<file path="src/rtl/uart_tx_pkg.sv">
// Shared definitions for the UART transmit path. uart_tx imports this package, and a future
// uart_rx is meant to reuse it.
// Optional feature macro consumed by uart_tx: UART_TX_PARITY_EN.
package uart_tx_pkg;

  // Direction constants shared with other blocks in the codebase.
  localparam logic DIR_UP          = 1'b0;
  localparam logic DIR_DOWN        = 1'b1;
  localparam logic SHIFT_DIR_LEFT  = 1'b0;
  localparam logic SHIFT_DIR_RIGHT = 1'b1;

  // UART state encodings. These are fixed so that tx and rx report the same codes.
  localparam logic [2:0] UART_ST_IDLE   = 3'd0;
  localparam logic [2:0] UART_ST_START  = 3'd1;
  localparam logic [2:0] UART_ST_DATA   = 3'd2;
  localparam logic [2:0] UART_ST_PARITY = 3'd3;
  localparam logic [2:0] UART_ST_STOP   = 3'd4;

  typedef enum logic [2:0] {
    StIdle   = UART_ST_IDLE,
    StStart  = UART_ST_START,
    StData   = UART_ST_DATA,
    StParity = UART_ST_PARITY,
    StStop   = UART_ST_STOP
  } uart_state_e;

  // Clock cycles per bit. Integer division truncates toward zero.
  function automatic int unsigned calc_clks_per_bit(input int unsigned clk_hz,
                                                    input int unsigned baud);
    return clk_hz / baud;
  endfunction

endpackage

</file>
<file path="src/rtl/baud_tick_gen.sv">
// Baud-period counter. It counts 0..CLKS_PER_BIT-1 and pulses tick for one cycle at the terminal
// count. clr restarts the period so that the next tick arrives exactly CLKS_PER_BIT cycles later.
// uart_rx is meant to reuse this block.
module baud_tick_gen #(
  parameter int unsigned CLKS_PER_BIT = 434
) (
  input  logic clk,
  input  logic rst,
  input  logic clr,
  output logic tick
);

  localparam int unsigned CntW = (CLKS_PER_BIT > 2) ? $clog2(CLKS_PER_BIT) : 1;
  localparam logic [CntW-1:0] CntMax = CntW'(CLKS_PER_BIT - 1);

  logic [CntW-1:0] cnt_q;

  // Free-running period counter; synchronous reset and clear.
  always_ff @(posedge clk) begin
    if (rst || clr) begin
      cnt_q <= '0;
    end else if (cnt_q == CntMax) begin
      cnt_q <= '0;
    end else begin
      cnt_q <= cnt_q + 1'b1;
    end
  end

  assign tick = (cnt_q == CntMax);

endmodule

</file>
<file path="src/rtl/uart_tx.sv">
// UART transmitter. It accepts one byte per valid/ready handshake and sends a frame made of a
// start bit, DATA_BITS data bits (LSB first), an optional parity bit, and STOP_BITS stop bits.
// The tx output comes straight from a flop.
// Optional feature macro: UART_TX_PARITY_EN. It inserts a parity bit, which is even when
// PARITY_ODD=0 and odd when PARITY_ODD=1.
module uart_tx
  import uart_tx_pkg::*;
#(
  parameter int unsigned CLK_HZ     = 50000000,
  parameter int unsigned BAUD       = 115200,
  parameter int unsigned DATA_BITS  = 8,
  parameter int unsigned STOP_BITS  = 1,
  parameter int unsigned PARITY_ODD = 0
) (
  input  logic                 clk,
  input  logic                 rst,
  input  logic [DATA_BITS-1:0] data,
  input  logic                 valid,
  output logic                 ready,
  output logic                 tx,
  output logic                 busy
);

  localparam int unsigned CLKS_PER_BIT = calc_clks_per_bit(CLK_HZ, BAUD);
  localparam logic [2:0]  LastData     = 3'(DATA_BITS - 1);
  localparam logic [2:0]  LastStop     = 3'(STOP_BITS - 1);

  // Elaboration-time parameter checks.
  if (CLKS_PER_BIT < 2) begin : g_chk_cpb
    $error("uart_tx: CLK_HZ/BAUD must be at least 2");
  end
  if (DATA_BITS < 5 || DATA_BITS > 8) begin : g_chk_data_bits
    $error("uart_tx: DATA_BITS must be 5..8");
  end
  if (STOP_BITS < 1 || STOP_BITS > 2) begin : g_chk_stop_bits
    $error("uart_tx: STOP_BITS must be 1 or 2");
  end
  if (PARITY_ODD > 1) begin : g_chk_parity_odd
    $error("uart_tx: PARITY_ODD must be 0 or 1");
  end

  uart_state_e          state_q, state_d;
  logic                 tx_q, tx_d;
  logic [DATA_BITS-1:0] shift_q, shift_d;
  logic [2:0]           bit_cnt_q, bit_cnt_d;
  logic                 accept;
  logic                 bit_done;
`ifdef UART_TX_PARITY_EN
  logic                 parity_q, parity_d;
`endif

  assign ready  = (state_q == StIdle);
  assign busy   = ~ready;
  assign accept = valid & ready;
  assign tx     = tx_q;

  // The period counter restarts at accept, so the start bit lasts a full CLKS_PER_BIT cycles.
  baud_tick_gen #(
    .CLKS_PER_BIT(CLKS_PER_BIT)
  ) u_baud_tick_gen (
    .clk (clk),
    .rst (rst),
    .clr (accept),
    .tick(bit_done)
  );

  // Next-state logic for the frame sequencer, the shift register, the bit counter and the line.
  always_comb begin
    state_d   = state_q;
    tx_d      = tx_q;
    shift_d   = shift_q;
    bit_cnt_d = bit_cnt_q;
`ifdef UART_TX_PARITY_EN
    parity_d  = parity_q;
`endif
    unique case (state_q)
      StIdle: begin
        tx_d = 1'b1;
        if (accept) begin
          shift_d   = data;
          bit_cnt_d = '0;
          tx_d      = 1'b0;
          state_d   = StStart;
`ifdef UART_TX_PARITY_EN
          parity_d  = (^data) ^ PARITY_ODD[0];
`endif
        end
      end
      StStart: begin
        if (bit_done) begin
          tx_d    = shift_q[0];
          state_d = StData;
        end
      end
      StData: begin
        if (bit_done) begin
          // Right shift, filling with 1 so the vacated bits look like idle line.
          shift_d = {1'b1, shift_q[DATA_BITS-1:1]};
          if (bit_cnt_q == LastData) begin
            bit_cnt_d = '0;
`ifdef UART_TX_PARITY_EN
            tx_d      = parity_q;
            state_d   = StParity;
`else
            tx_d      = 1'b1;
            state_d   = StStop;
`endif
          end else begin
            bit_cnt_d = bit_cnt_q + 3'd1;
            tx_d      = shift_d[0];
          end
        end
      end
      StParity: begin
        if (bit_done) begin
          tx_d    = 1'b1;
          state_d = StStop;
        end
      end
      StStop: begin
        tx_d = 1'b1;
        if (bit_done) begin
          if (bit_cnt_q == LastStop) begin
            bit_cnt_d = '0;
            state_d   = StIdle;
          end else begin
            bit_cnt_d = bit_cnt_q + 3'd1;
          end
        end
      end
      default: begin
        tx_d    = 1'b1;
        state_d = StIdle;
      end
    endcase
  end

  // State registers. Reset aborts any frame in flight and returns the line to idle.
  always_ff @(posedge clk) begin
    if (rst) begin
      state_q   <= StIdle;
      tx_q      <= 1'b1;
      shift_q   <= '0;
      bit_cnt_q <= '0;
`ifdef UART_TX_PARITY_EN
      parity_q  <= 1'b0;
`endif
    end else begin
      state_q   <= state_d;
      tx_q      <= tx_d;
      shift_q   <= shift_d;
      bit_cnt_q <= bit_cnt_d;
`ifdef UART_TX_PARITY_EN
      parity_q  <= parity_d;
`endif
    end
  end

endmodule

</file>
<file path="config.mk">
export PLATFORM = asap7
export DESIGN_NAME = uart_tx
export DESIGN_NICKNAME = d
export VERILOG_FILES = /design/src/rtl/uart_tx_pkg.sv /design/src/rtl/baud_tick_gen.sv /design/src/rtl/uart_tx.sv
export SDC_FILE = /design/constraint.sdc
export NUM_CORES = 1
export LEC_CHECK = 0
export BUFFER_PORTS_ARGS = -buffer_cell BUFx4_ASAP7_75t_R
export CAP_MARGIN = 20
export CORE_AREA = 0.8 0.8 6.8 8.4
export CORNER = BC
export DETAILED_ROUTE_END_ITERATION = 8
export DIE_AREA = 0 0 7.6 9.2
export GPL_TIMING_DRIVEN = 0
export PLACE_DENSITY = 0.69
export REMOVE_ABC_BUFFERS = 1
export SETUP_SLACK_MARGIN = 2.0
export SLEW_MARGIN = 20
export SYNTH_ARGS = -nofsm -noshare
export SYNTH_HDL_FRONTEND = slang
export SYNTH_SLANG_ARGS = --single-unit
</file>
<file path="constraint.sdc">
# times in ps, capacitances in fF
create_clock -name clk -period 260 [get_ports clk]
set_input_delay 0 -clock clk [delete_from_list [all_inputs] [get_ports clk]]
set_output_delay 0 -clock clk [all_outputs]
set_load 5 [all_outputs]
</file>
==> results.py, run 1 <==
metrics = {
    "clock_tree": {
        "cts.sinks": 24,
        "cts_made_buffers": 3,
        "ctsHtreeMaxLevel": 1,
        "clock_latency_ps": 37,
        "clk_pin_slew_ps": 30,
        "cts_root_buffer": "BUFx2",
        "tritoncts": "done",
        "ctsResizeCount": 0,
        "cts_max_path_buffers": 2,
    },
    "floorplan": {
        "core_um2": 44.9,
        "die_w_um": 7.60,
        "dieArea_um2": 69.9,
        "initial_core_util": 0.422,
        "io-pin-count": 14,
        "row_count": 28,
        "die_h_um": 9.20,
    },
    "drt": {
        "wl_m4_um": 11,
        "vias": 1310,
        "wl_m3_um": 159,
        "drtPass1Iterations": 2,
        "avgViaCountPerCell": 6.04,
        "drcViolationCount": 0,
        "wl_per_cell_um": 1.38,
        "routed_wirelength_um": 300,
        "dr.first_iter.drc_count": 38,
        "ant_nets": 0,
        "wl_m2_um": 122,
    },
    "worst_setup_path": {
        "arrival_ps": 278,
        "path_max_fanout": 17,
        "r2r_slack_ps": 14,
        "endpoint_kind": "flip-flop",
        "start_kind": "flip-flop",
        "crit_required_ps": 292,
        "critPathKind": "reg2reg",
    },
    "sta": {
        "setup_viol": 0,
        "worstMarginPinSlew_ps": 106,
        "finalMaxSlewViolations": 0,
        "hold_viol_final": 0,
        "setup_slack_ps": 14.0,
        "fmax_mhz": 4060,
        "slew-limit-headroom": 0.669,
        "fin_skew_ps": 2.90,
        "setup_tns_ps": 0,
        "grt_setup_unrepaired": "false",
        "period_needed_ps": 246,
        "period_share": 0.946,
    },
    "worst_hold_path": {
        "hp-class": "in2reg",
    },
    "power_and_ir_drop": {
        "power_density_nw_per_um2": 12000,
        "switching_share": 0.265,
        "ir_drop_v": 0.00217,
        "clkPwrFrac": 0.259,
        "switchingPower_mw": 0.0699,
        "seqPwrFrac": 0.574,
        "internal_power_mw": 0.194,
        "leakage_nw": 12.4,
        "combPwrFrac": 0.167,
    },
    "synthesis": {
        "synth_seq_cells": 24,
        "synth_area_um2": 18.9,
        "synth.distinct_cells": 26,
        "syn_area_per_cell_um2": 0.130,
        "ys_seq_area_frac": 0.370,
        "yosys_warnings": 1,
        "synthCells": 146,
    },
    "global_routing": {
        "grt_pass1_wl_um": 513,
        "grt_pass1_vias": 1287,
        "grt_max_degree": 18,
        "overflow": 0,
        "grt_use_total": 0.0558,
    },
    "placed_design": {
        "place_area_um2": 20.9,
        "numPortBuffers": 13,
        "dp_worst_setup_slack_ps": 22.8,
        "globalplace.congestion": 0.489,
        "dp_hpwl_um": 226,
    },
    "final_layout": {
        "area_growth_pct": 15.8,
        "fin_nets": 173,
        "stdcell_area_um2": 21.9,
        "fillers": 254,
        "drive_gt1_frac": 0.329,
        "diodes": 0,
    },
    "run_status": {
        "status": "finished clean",
    },
    "job": {
        "cap_violations": 0,
    },
}
==> cell usage after synthesis <==
| cell type | n | area share |
|---|---|---|
| NOR3x1 | 1 | 0.0085 |
| AOI211x1 | 7 | 0.065 |
| AND2x2 | 4 | 0.018 |
| BUFx3 | 5 | 0.023 |
| OA211x2 | 9 | 0.055 |
| AO32x1 | 4 | 0.025 |
| OR5x1 | 2 | 0.012 |
| XOR2x2 | 3 | 0.025 |
| INVx1 | 14 | 0.032 |
| NAND2x1 | 19 | 0.088 |
| OR4x1 | 4 | 0.022 |
| AND3x1 | 14 | 0.065 |
| DFFHQNx1 | 24 | 0.37 |
| OAI21x1 | 3 | 0.018 |
| OA21x2 | 8 | 0.043 |
| OR3x1 | 4 | 0.018 |
| NAND3x1 | 1 | 0.0085 |
| OR2x2 | 2 | 0.0092 |
| AND2x4 | 1 | 0.0077 |
| AOI21x1 | 1 | 0.0062 |
| AO21x1 | 2 | 0.0092 |
| OAI22x1 | 1 | 0.0077 |
| BUFx2 | 4 | 0.015 |
| NOR2x1 | 3 | 0.014 |
| AND4x1 | 4 | 0.022 |
| BUFx4f | 2 | 0.012 |
==> final cells by class <==
type | count | area [um^2] | area share
clock buffers | 4 | 0.335 | 0.0153
multi-input cells | 97 | 10.4 | 0.473
repair buffers | 22 | 1.98 | 0.0904
inverters | 14 | 0.612 | 0.0279
flip-flops and latches | 24 | 7.00 | 0.319
well taps | 56 | 1.63 | 0.0745
==> through the flow <==
stage	instances	power, mW	utilization	hold WS (ps)
4_1_cts	217	0.266	0.488	4.17
6_report	217	0.264	0.488	4.46
3_3_place_gp	204	0.198	0.466	19.1
2_1_floorplan	135	0.186	-	-4.74
3_5_place_dp	204	0.198	0.466	18.7
5_1_grt	217	0.271	0.488	4.30
==> state kept, by name (all words and copies together) (netlist names) <==
register / flops
u_baud_tick_gen.cnt_q: 9
shift_q: 8
tx: 1
bit_cnt_q: 3
state_q: 3
==> timing repair <==
action,4_1_cts,5_1_grt
setup buffers,0,0
hold buffers,9,0
endpoints found under the hold margin,8,0
==> routing by layer <==
layer | global-route usage | share of wire | up-vias
M1 | - | - | 544
M2 | 0.114 | 0.41 | 721
M3 | 0.123 | 0.53 | 35
M4 | 0.0150 | 0.037 | 10
M5 | 0.0170 | 0.023 | 0
M6 | 0 | 0 | 0
M7 | 0 | 0 | -
==> power by group through the flow <==
stage	registers, mW	logic [mW]	clock network (mW)
after floorplan	0.156	0.0292	0
after global placement	0.157	0.0408	0
after detailed placement	0.157	0.0411	0
after CTS	0.152	0.0445	0.0694
after global routing	0.152	0.0463	0.0726
final	0.152	0.0441	0.0683
==> cell families (layout without fill, tap and decap cells) <==
family	after synthesis	in the layout	synth area share
AND/OR/NAND/NOR	59	59	0.293
flip-flops	24	24	0.370
AO/OA/AOI/OAI	35	35	0.229
XOR/XNOR	3	3	0.0254
buffers and inverters	25	40	0.0831
==> path summary, 6_finish.rpt <==
| path | startpoint | to | cells after the start |
|---|---|---|---|
| setup / recovery | state_q[2] | shift_q[3] | 6 |
| hold / removal | rst | shift_q[2] | 4 |
| setup reg to reg | state_q[2] | shift_q[3] | 6 |
| hold reg to reg | shift_q[4] | shift_q[4] | 1 |
==> worst max-delay path, stage by stage, from the launching register on <==
cell      delay, ps
DFFHQNx1         64
INVx1            20
OR3x1            54
OAI21x1          31
OA211x2          38
AOI211x1         11
BUFx2            15
==> placed cells by master (no fill, tap or decap), types with 2 or more instances in the layout <==
cell / count
NAND2x1: 19
XOR2x2: 3
DFFHQNx1: 24
OR3x1: 4
NOR2x1: 3
BUFx2: 12
OR5x1: 2
OA211x2: 9
AND3x1: 14
BUFx4: 13
AND2x2: 4
AND4x1: 4
OA21x2: 8
AO32x1: 4
OR2x2: 2
OAI21x1: 3
AOI211x1: 7
INVx1: 14
AO21x1: 2
OR4x1: 4
Power figures use the tool's default switching activity.
==> run 2: changes to the inputs <==
--- a/config.mk
+++ b/config.mk
@@ -7,12 +7,14 @@
 export LEC_CHECK = 0
 export BUFFER_PORTS_ARGS = -buffer_cell BUFx4_ASAP7_75t_R
 export CAP_MARGIN = 20
+export CELL_PAD_IN_SITES_DETAIL_PLACEMENT = 1
+export CELL_PAD_IN_SITES_GLOBAL_PLACEMENT = 1
 export CORE_AREA = 0.8 0.8 6.8 8.4
 export CORNER = BC
 export DETAILED_ROUTE_END_ITERATION = 8
 export DIE_AREA = 0 0 7.6 9.2
 export GPL_TIMING_DRIVEN = 0
-export PLACE_DENSITY = 0.69
+export PLACE_DENSITY = 0.82
 export REMOVE_ABC_BUFFERS = 1
 export SETUP_SLACK_MARGIN = 2.0
 export SLEW_MARGIN = 20
==> results.py, run 2 (synthesis results as in run 1) <==
metrics = {
    "run_status": {
        "status": "finished clean",
    },
    "floorplan": {
        "die_w_um": 7.60,
        "core_um2": 44.9,
        "row_count": 28,
        "dieArea_um2": 69.9,
        "die_h_um": 9.20,
        "initial_core_util": 0.422,
        "io-pin-count": 14,
    },
    "final_layout": {
        "multi_input_area_um2": 10.4,
        "final_core_util": 0.488,
        "seqCellArea_um2": 7.00,
        "largest_reg_flops": 9,
        "final_common_cell": "DFFHQNx1",
        "stdcell_area_um2": 21.9,
        "largest_registers": "u_baud_tick_gen.cnt_q: 9 flops, shift_q: 8 flops",
        "fillers": 298,
        "fin_nets": 173,
        "top_register": "u_baud_tick_gen.cnt_q",
        "fin_cells": 217,
        "drive_gt1_frac": 0.329,
        "area_growth_pct": 15.8,
        "final_cell_mix": "24 x DFFHQNx1, 19 x NAND2x1, 14 x AND3x1, 14 x INVx1, 13 x BUFx4",
        "diodes": 0,
    },
    "drt": {
        "wl_per_cell_um": 1.53,
        "dr.first_iter.drc_count": 46,
        "drtPass1Iterations": 2,
        "avgViaCountPerCell": 5.95,
        "routed_wirelength_um": 333,
        "ant_nets": 0,
        "drcViolationCount": 0,
        "vias": 1291,
    },
    "placed_design": {
        "numPortBuffers": 13,
        "dpl.cell_count": 204,
        "globalplace.congestion": 0.481,
        "place_area_um2": 20.9,
        "dp_hpwl_um": 252,
    },
    "power_and_ir_drop": {
        "power_density_nw_per_um2": 12000,
        "internal_power_mw": 0.194,
        "leakage_nw": 12.4,
        "combPwrFrac": 0.168,
        "clkPwrFrac": 0.256,
        "ir_drop_v": 0.00261,
        "seqPwrFrac": 0.575,
        "switching_share": 0.264,
        "switchingPower_mw": 0.0698,
    },
    "worst_setup_path": {
        "r2r_end": "shift_q[1]",
        "path_max_fanout": 17,
        "start_kind": "flip-flop",
        "arrival_ps": 273,
        "cp_num_buf_inv": 2,
        "crit_required_ps": 289,
        "r2r_slack_ps": 16,
        "cp_top_family": "compound AO/OA/AOI/OAI gates",
        "reg2reg_depth": 6,
        "worstPathCellList": "INVx1 -> OR3x1 -> OAI21x1 -> OA211x2 -> AOI211x1 -> BUFx2",
        "endpoint_kind": "flip-flop",
        "slowest_delay_ps": 64,
        "timing.rr.start": "state_q[2]",
        "critPathKind": "reg2reg",
        "cp_slowest_cell": "DFFHQNx1",
    },
    "global_routing": {
        "overflow": 0,
        "grt_pass1_wl_um": 568,
        "grt_pass1_vias": 1350,
        "grt_max_degree": 18,
        "grt_use_total": 0.0613,
    },
    "clock_tree": {
        "ctsResizeCount": 0,
        "cts_max_path_buffers": 2,
        "cts_root_buffer": "BUFx2",
        "cts_made_buffers": 3,
        "cts.sinks": 24,
        "clock_latency_ps": 36,
        "post-cts-setup-buffer-count": 0,
        "ctsHtreeMaxLevel": 1,
        "clk_pin_slew_ps": 31,
        "tritoncts": "done",
    },
    "sta": {
        "setup_tns_ps": 0,
        "period_share": 0.940,
        "period_needed_ps": 244,
        "hold_viol_final": 0,
        "hold_ws_ps": 6.34,
        "finalMaxSlewViolations": 0,
        "grt_setup_unrepaired": "false",
        "setup_viol": 0,
        "worstMarginPinSlew_ps": 104,
        "slew-limit-headroom": 0.675,
        "fin_skew_ps": 3.66,
        "fmax_mhz": 4090,
    },
    "worst_hold_path": {
        "hp-class": "in2reg",
        "worstHoldEndpoint": "shift_q[3]",
        "hp-start": "rst",
        "whs_path_depth": 4,
    },
    "job": {
        "cap_violations": 0,
    },
}
==> run 2: cell counts in the layout (fill, tap and decap cells not counted) <==
Identical to the previous run, type by type.
==> run 2: power groups by stage <==
stage	sequential [mW]	combinational (mW)	clock [mW]
2_1_floorplan	0.156	0.0292	0
3_3_place_gp	0.157	0.0406	0
3_5_place_dp	0.157	0.0414	0
4_1_cts	0.152	0.0448	0.0690
5_1_grt	0.152	0.0466	0.0721
6_report	0.152	0.0445	0.0677
==> run 2: how the worst max path moves through the flow <==
stage	from	endpoint	slack [ps]	cells past startpoint
after global routing	state_q[2]	shift_q[1]	6	6
final	state_q[2]	shift_q[1]	16	6
after floorplan	state_q[2]	shift_q[0]	47	5
after global placement	state_q[0]	shift_q[0]	27	5
after detailed placement	state_q[2]	shift_q[0]	26	5
after CTS	state_q[2]	shift_q[1]	18	6
==> run 2: worst register-to-register path, stage by stage (launching register included) <==
cell      delay (ps)
DFFHQNx1          64
INVx1             21
OR3x1             55
OAI21x1           30
OA211x2           39
AOI211x1          11
BUFx2             15
==> run 2: cell type report <==
class                   instances  share of cell area
multi-input cells              97               0.473
flip-flops and latches         24               0.319
repair buffers                 22              0.0904
well taps                      56              0.0745
inverters                      14              0.0279
clock buffers                   4              0.0153
==> run 2: what timing repair did <==
| item | in CTS | in global routing |
|---|---|---|
| hold buffers | 9 | 0 |
| setup endpoints to repair | 0 | 0 |
| hold endpoints to repair | 7 | 0 |
==> run 2: through the flow <==
| step | setup slack (ps) | total power [mW] |
|---|---|---|
| floorplan | 47.2 | 0.186 |
| detailed placement | 25.6 | 0.199 |
| global route | 5.68 | 0.271 |
| CTS | 17.8 | 0.266 |
| global placement | 27.1 | 0.198 |
| finish | 15.6 | 0.264 |
==> run 2: routing by layer <==
metal	part of all wire	wire [um]	track usage	vias to the layer above
M7	0	0	0	-
M6	0	0	0	0
M5	0.021	7	0.0158	0
M4	0.042	14	0.0114	12
M3	0.55	184	0.143	41
M2	0.38	127	0.123	694
M1	-	-	-	544
==> run 3: changes to the inputs <==
--- a/config.mk
+++ b/config.mk
@@ -8,14 +8,13 @@
 export BUFFER_PORTS_ARGS = -buffer_cell BUFx4_ASAP7_75t_R
 export CAP_MARGIN = 20
 export CELL_PAD_IN_SITES_DETAIL_PLACEMENT = 1
-export CELL_PAD_IN_SITES_GLOBAL_PLACEMENT = 1
-export CORE_AREA = 0.8 0.8 6.8 8.4
+export CELL_PAD_IN_SITES_GLOBAL_PLACEMENT = 2
+export CORE_AREA = 0.8 0.8 6.9 9.5
 export CORNER = BC
 export DETAILED_ROUTE_END_ITERATION = 8
-export DIE_AREA = 0 0 7.6 9.2
+export DIE_AREA = 0 0 7.7 10.3
 export GPL_TIMING_DRIVEN = 0
-export PLACE_DENSITY = 0.82
-export REMOVE_ABC_BUFFERS = 1
+export PLACE_DENSITY = 0.83
 export SETUP_SLACK_MARGIN = 2.0
 export SLEW_MARGIN = 20
 export SYNTH_ARGS = -nofsm -noshare
==> results.py, run 3 (synthesis results as in run 1) <==
metrics = {
    "placed_design": {
        "globalplace.congestion": 0.490,
        "place_area_um2": 22.0,
        "dp_hpwl_um": 266,
        "numPortBuffers": 12,
        "dpl.cell_count": 222,
    },
    "job": {
        "cap_violations": 0,
    },
    "floorplan": {
        "die_w_um": 7.70,
        "row_count": 32,
        "initial_core_util": 0.362,
        "die_h_um": 10.3,
        "core_um2": 52.3,
        "dieArea_um2": 79.3,
        "io-pin-count": 14,
    },
    "drt": {
        "vias": 1335,
        "ant_nets": 0,
        "wl_m3_um": 198,
        "routed_wirelength_um": 355,
        "avgViaCountPerCell": 5.68,
        "dr.first_iter.drc_count": 31,
        "wl_m4_um": 12,
        "wl_per_cell_um": 1.51,
        "drcViolationCount": 0,
        "wl_m2_um": 136,
        "top_layer": "M5",
        "drtPass1Iterations": 2,
    },
    "power_and_ir_drop": {
        "switching_share": 0.277,
        "power_density_nw_per_um2": 11400,
        "switchingPower_mw": 0.0727,
        "internal_power_mw": 0.190,
        "seqPwrFrac": 0.570,
        "p_total_mw": 0.263,
        "leakage_nw": 13.5,
        "ir_drop_v": 0.00203,
        "combPwrFrac": 0.189,
        "clkPwrFrac": 0.241,
    },
    "synthesis": {
        "syn_nets": 157,
    },
    "global_routing": {
        "grt_pass1_vias": 1390,
        "grt_pass1_wl_um": 615,
        "grt_max_degree": 15,
        "grt_use_total": 0.0607,
        "overflow": 0,
    },
    "sta": {
        "period_share": 0.820,
        "fmax_mhz": 4690,
        "period_needed_ps": 213,
        "grt_setup_unrepaired": "false",
        "fin_skew_ps": 3.20,
        "finalMaxSlewViolations": 0,
        "setup_tns_ps": 0,
        "hold_ws_ps": 1.56,
        "setup_viol": 0,
        "slew-limit-headroom": 0.840,
        "worstMarginPinSlew_ps": 51.2,
        "hold_viol_final": 0,
    },
    "clock_tree": {
        "cts_max_path_buffers": 2,
        "cts_made_buffers": 3,
        "ctsResizeCount": 0,
        "clk_pin_slew_ps": 31,
        "clock_latency_ps": 37,
        "tritoncts": "done",
        "ctsHoldBuffers": 9,
        "ctsHtreeMaxLevel": 1,
        "post-cts-setup-buffer-count": 0,
        "cts.sinks": 24,
        "cts_root_buffer": "BUFx2",
    },
    "worst_setup_path": {
        "worstPathCellList": "OR4x1 -> OR5x1 -> OAI21x1 -> OA211x2 -> AOI211x1 -> BUFx2",
        "crit_required_ps": 301,
        "start_kind": "flip-flop",
        "slowest_delay_ps": 56,
        "arrival_ps": 254,
        "critPathKind": "reg2reg",
        "cp_slowest_cell": "DFFHQNx1",
        "path_max_fanout": 9,
        "endpoint_kind": "flip-flop",
    },
    "final_layout": {
        "final_common_cell": "DFFHQNx1",
        "final_cell_mix": "24 x DFFHQNx1, 19 x NAND2x1, 16 x BUFx2, 14 x AND3x1, 14 x INVx1",
        "fillers": 351,
        "fin_nets": 183,
        "stdcell_area_um2": 23.0,
        "top_register": "u_baud_tick_gen.cnt_q",
        "drive_gt1_frac": 0.368,
        "largest_reg_flops": 9,
        "diodes": 0,
        "fin_cells": 235,
        "largest_registers": "u_baud_tick_gen.cnt_q: 9 flops, shift_q: 8 flops",
        "area_growth_pct": 21.3,
    },
    "worst_hold_path": {
        "hp-class": "in2reg",
    },
    "run_status": {
        "status": "finished clean",
    },
}
## run 3: changes by cell type in the layout (fill, tap and decap cells not counted)
cell | before | now
BUFx4 | 13 | 12
BUFx2 | 12 | 16
BUFx4f | 1 | 2
BUFx3 | 0 | 5
INVx3 | 0 | 1
## run 3: final timing paths
check,startpoint,endpoint,slack (ps),depth (start not counted)
min,rst,shift_q[5],2,4
min reg2reg,shift_q[6],shift_q[6],41,1
max,u_baud_tick_gen.cnt_q[0],shift_q[2],47,6
max reg2reg,u_baud_tick_gen.cnt_q[0],shift_q[2],47,6
## run 3: critical path, delay by kind of cell (launching register included)
family / cells / cell delay (ps)
DFF: 1 / 56
and+or+nand+nor: 2 / 80
AOI/OAI and AO/OA: 3 / 62
buffers and inverters: 1 / 16
## run 3: cell type report
cell class	count	area [um^2]	area share
flip-flops and latches	24	7.00	0.305
repair buffers	21	1.88	0.0819
inverters	14	0.612	0.0266
clock inverters	1	0.0729	0.00317
multi-input cells	97	10.4	0.451
plain buffers	11	0.962	0.0419
well taps	64	1.87	0.0812
clock buffers	3	0.219	0.00952
## run 3: power by group through the flow
stage	Combinational [mW]	Clock (mW)	Sequential, mW
after CTS	0.0501	0.0653	0.150
after floorplan	0.0353	0	0.155
after global routing	0.0523	0.0700	0.150
after detailed placement	0.0467	0	0.155
final	0.0495	0.0633	0.150
after global placement	0.0462	0	0.155
## run 3: routing by layer
metal  track usage  vias up
M1               -      564
M2           0.121      732
M3           0.134       33
M4          0.0134        6
M5          0.0234        0
M6               0        0
M7               0        -
## run 3: per-stage QoR
| stage | util | worst slack, ps |
|---|---|---|
| after floorplan | - | 65.6 |
| after global placement | 0.422 | 52.1 |
| after detailed placement | 0.422 | 51.0 |
| after CTS | 0.440 | 47.1 |
| after global routing | 0.440 | 38.0 |
| final | 0.440 | 46.8 |
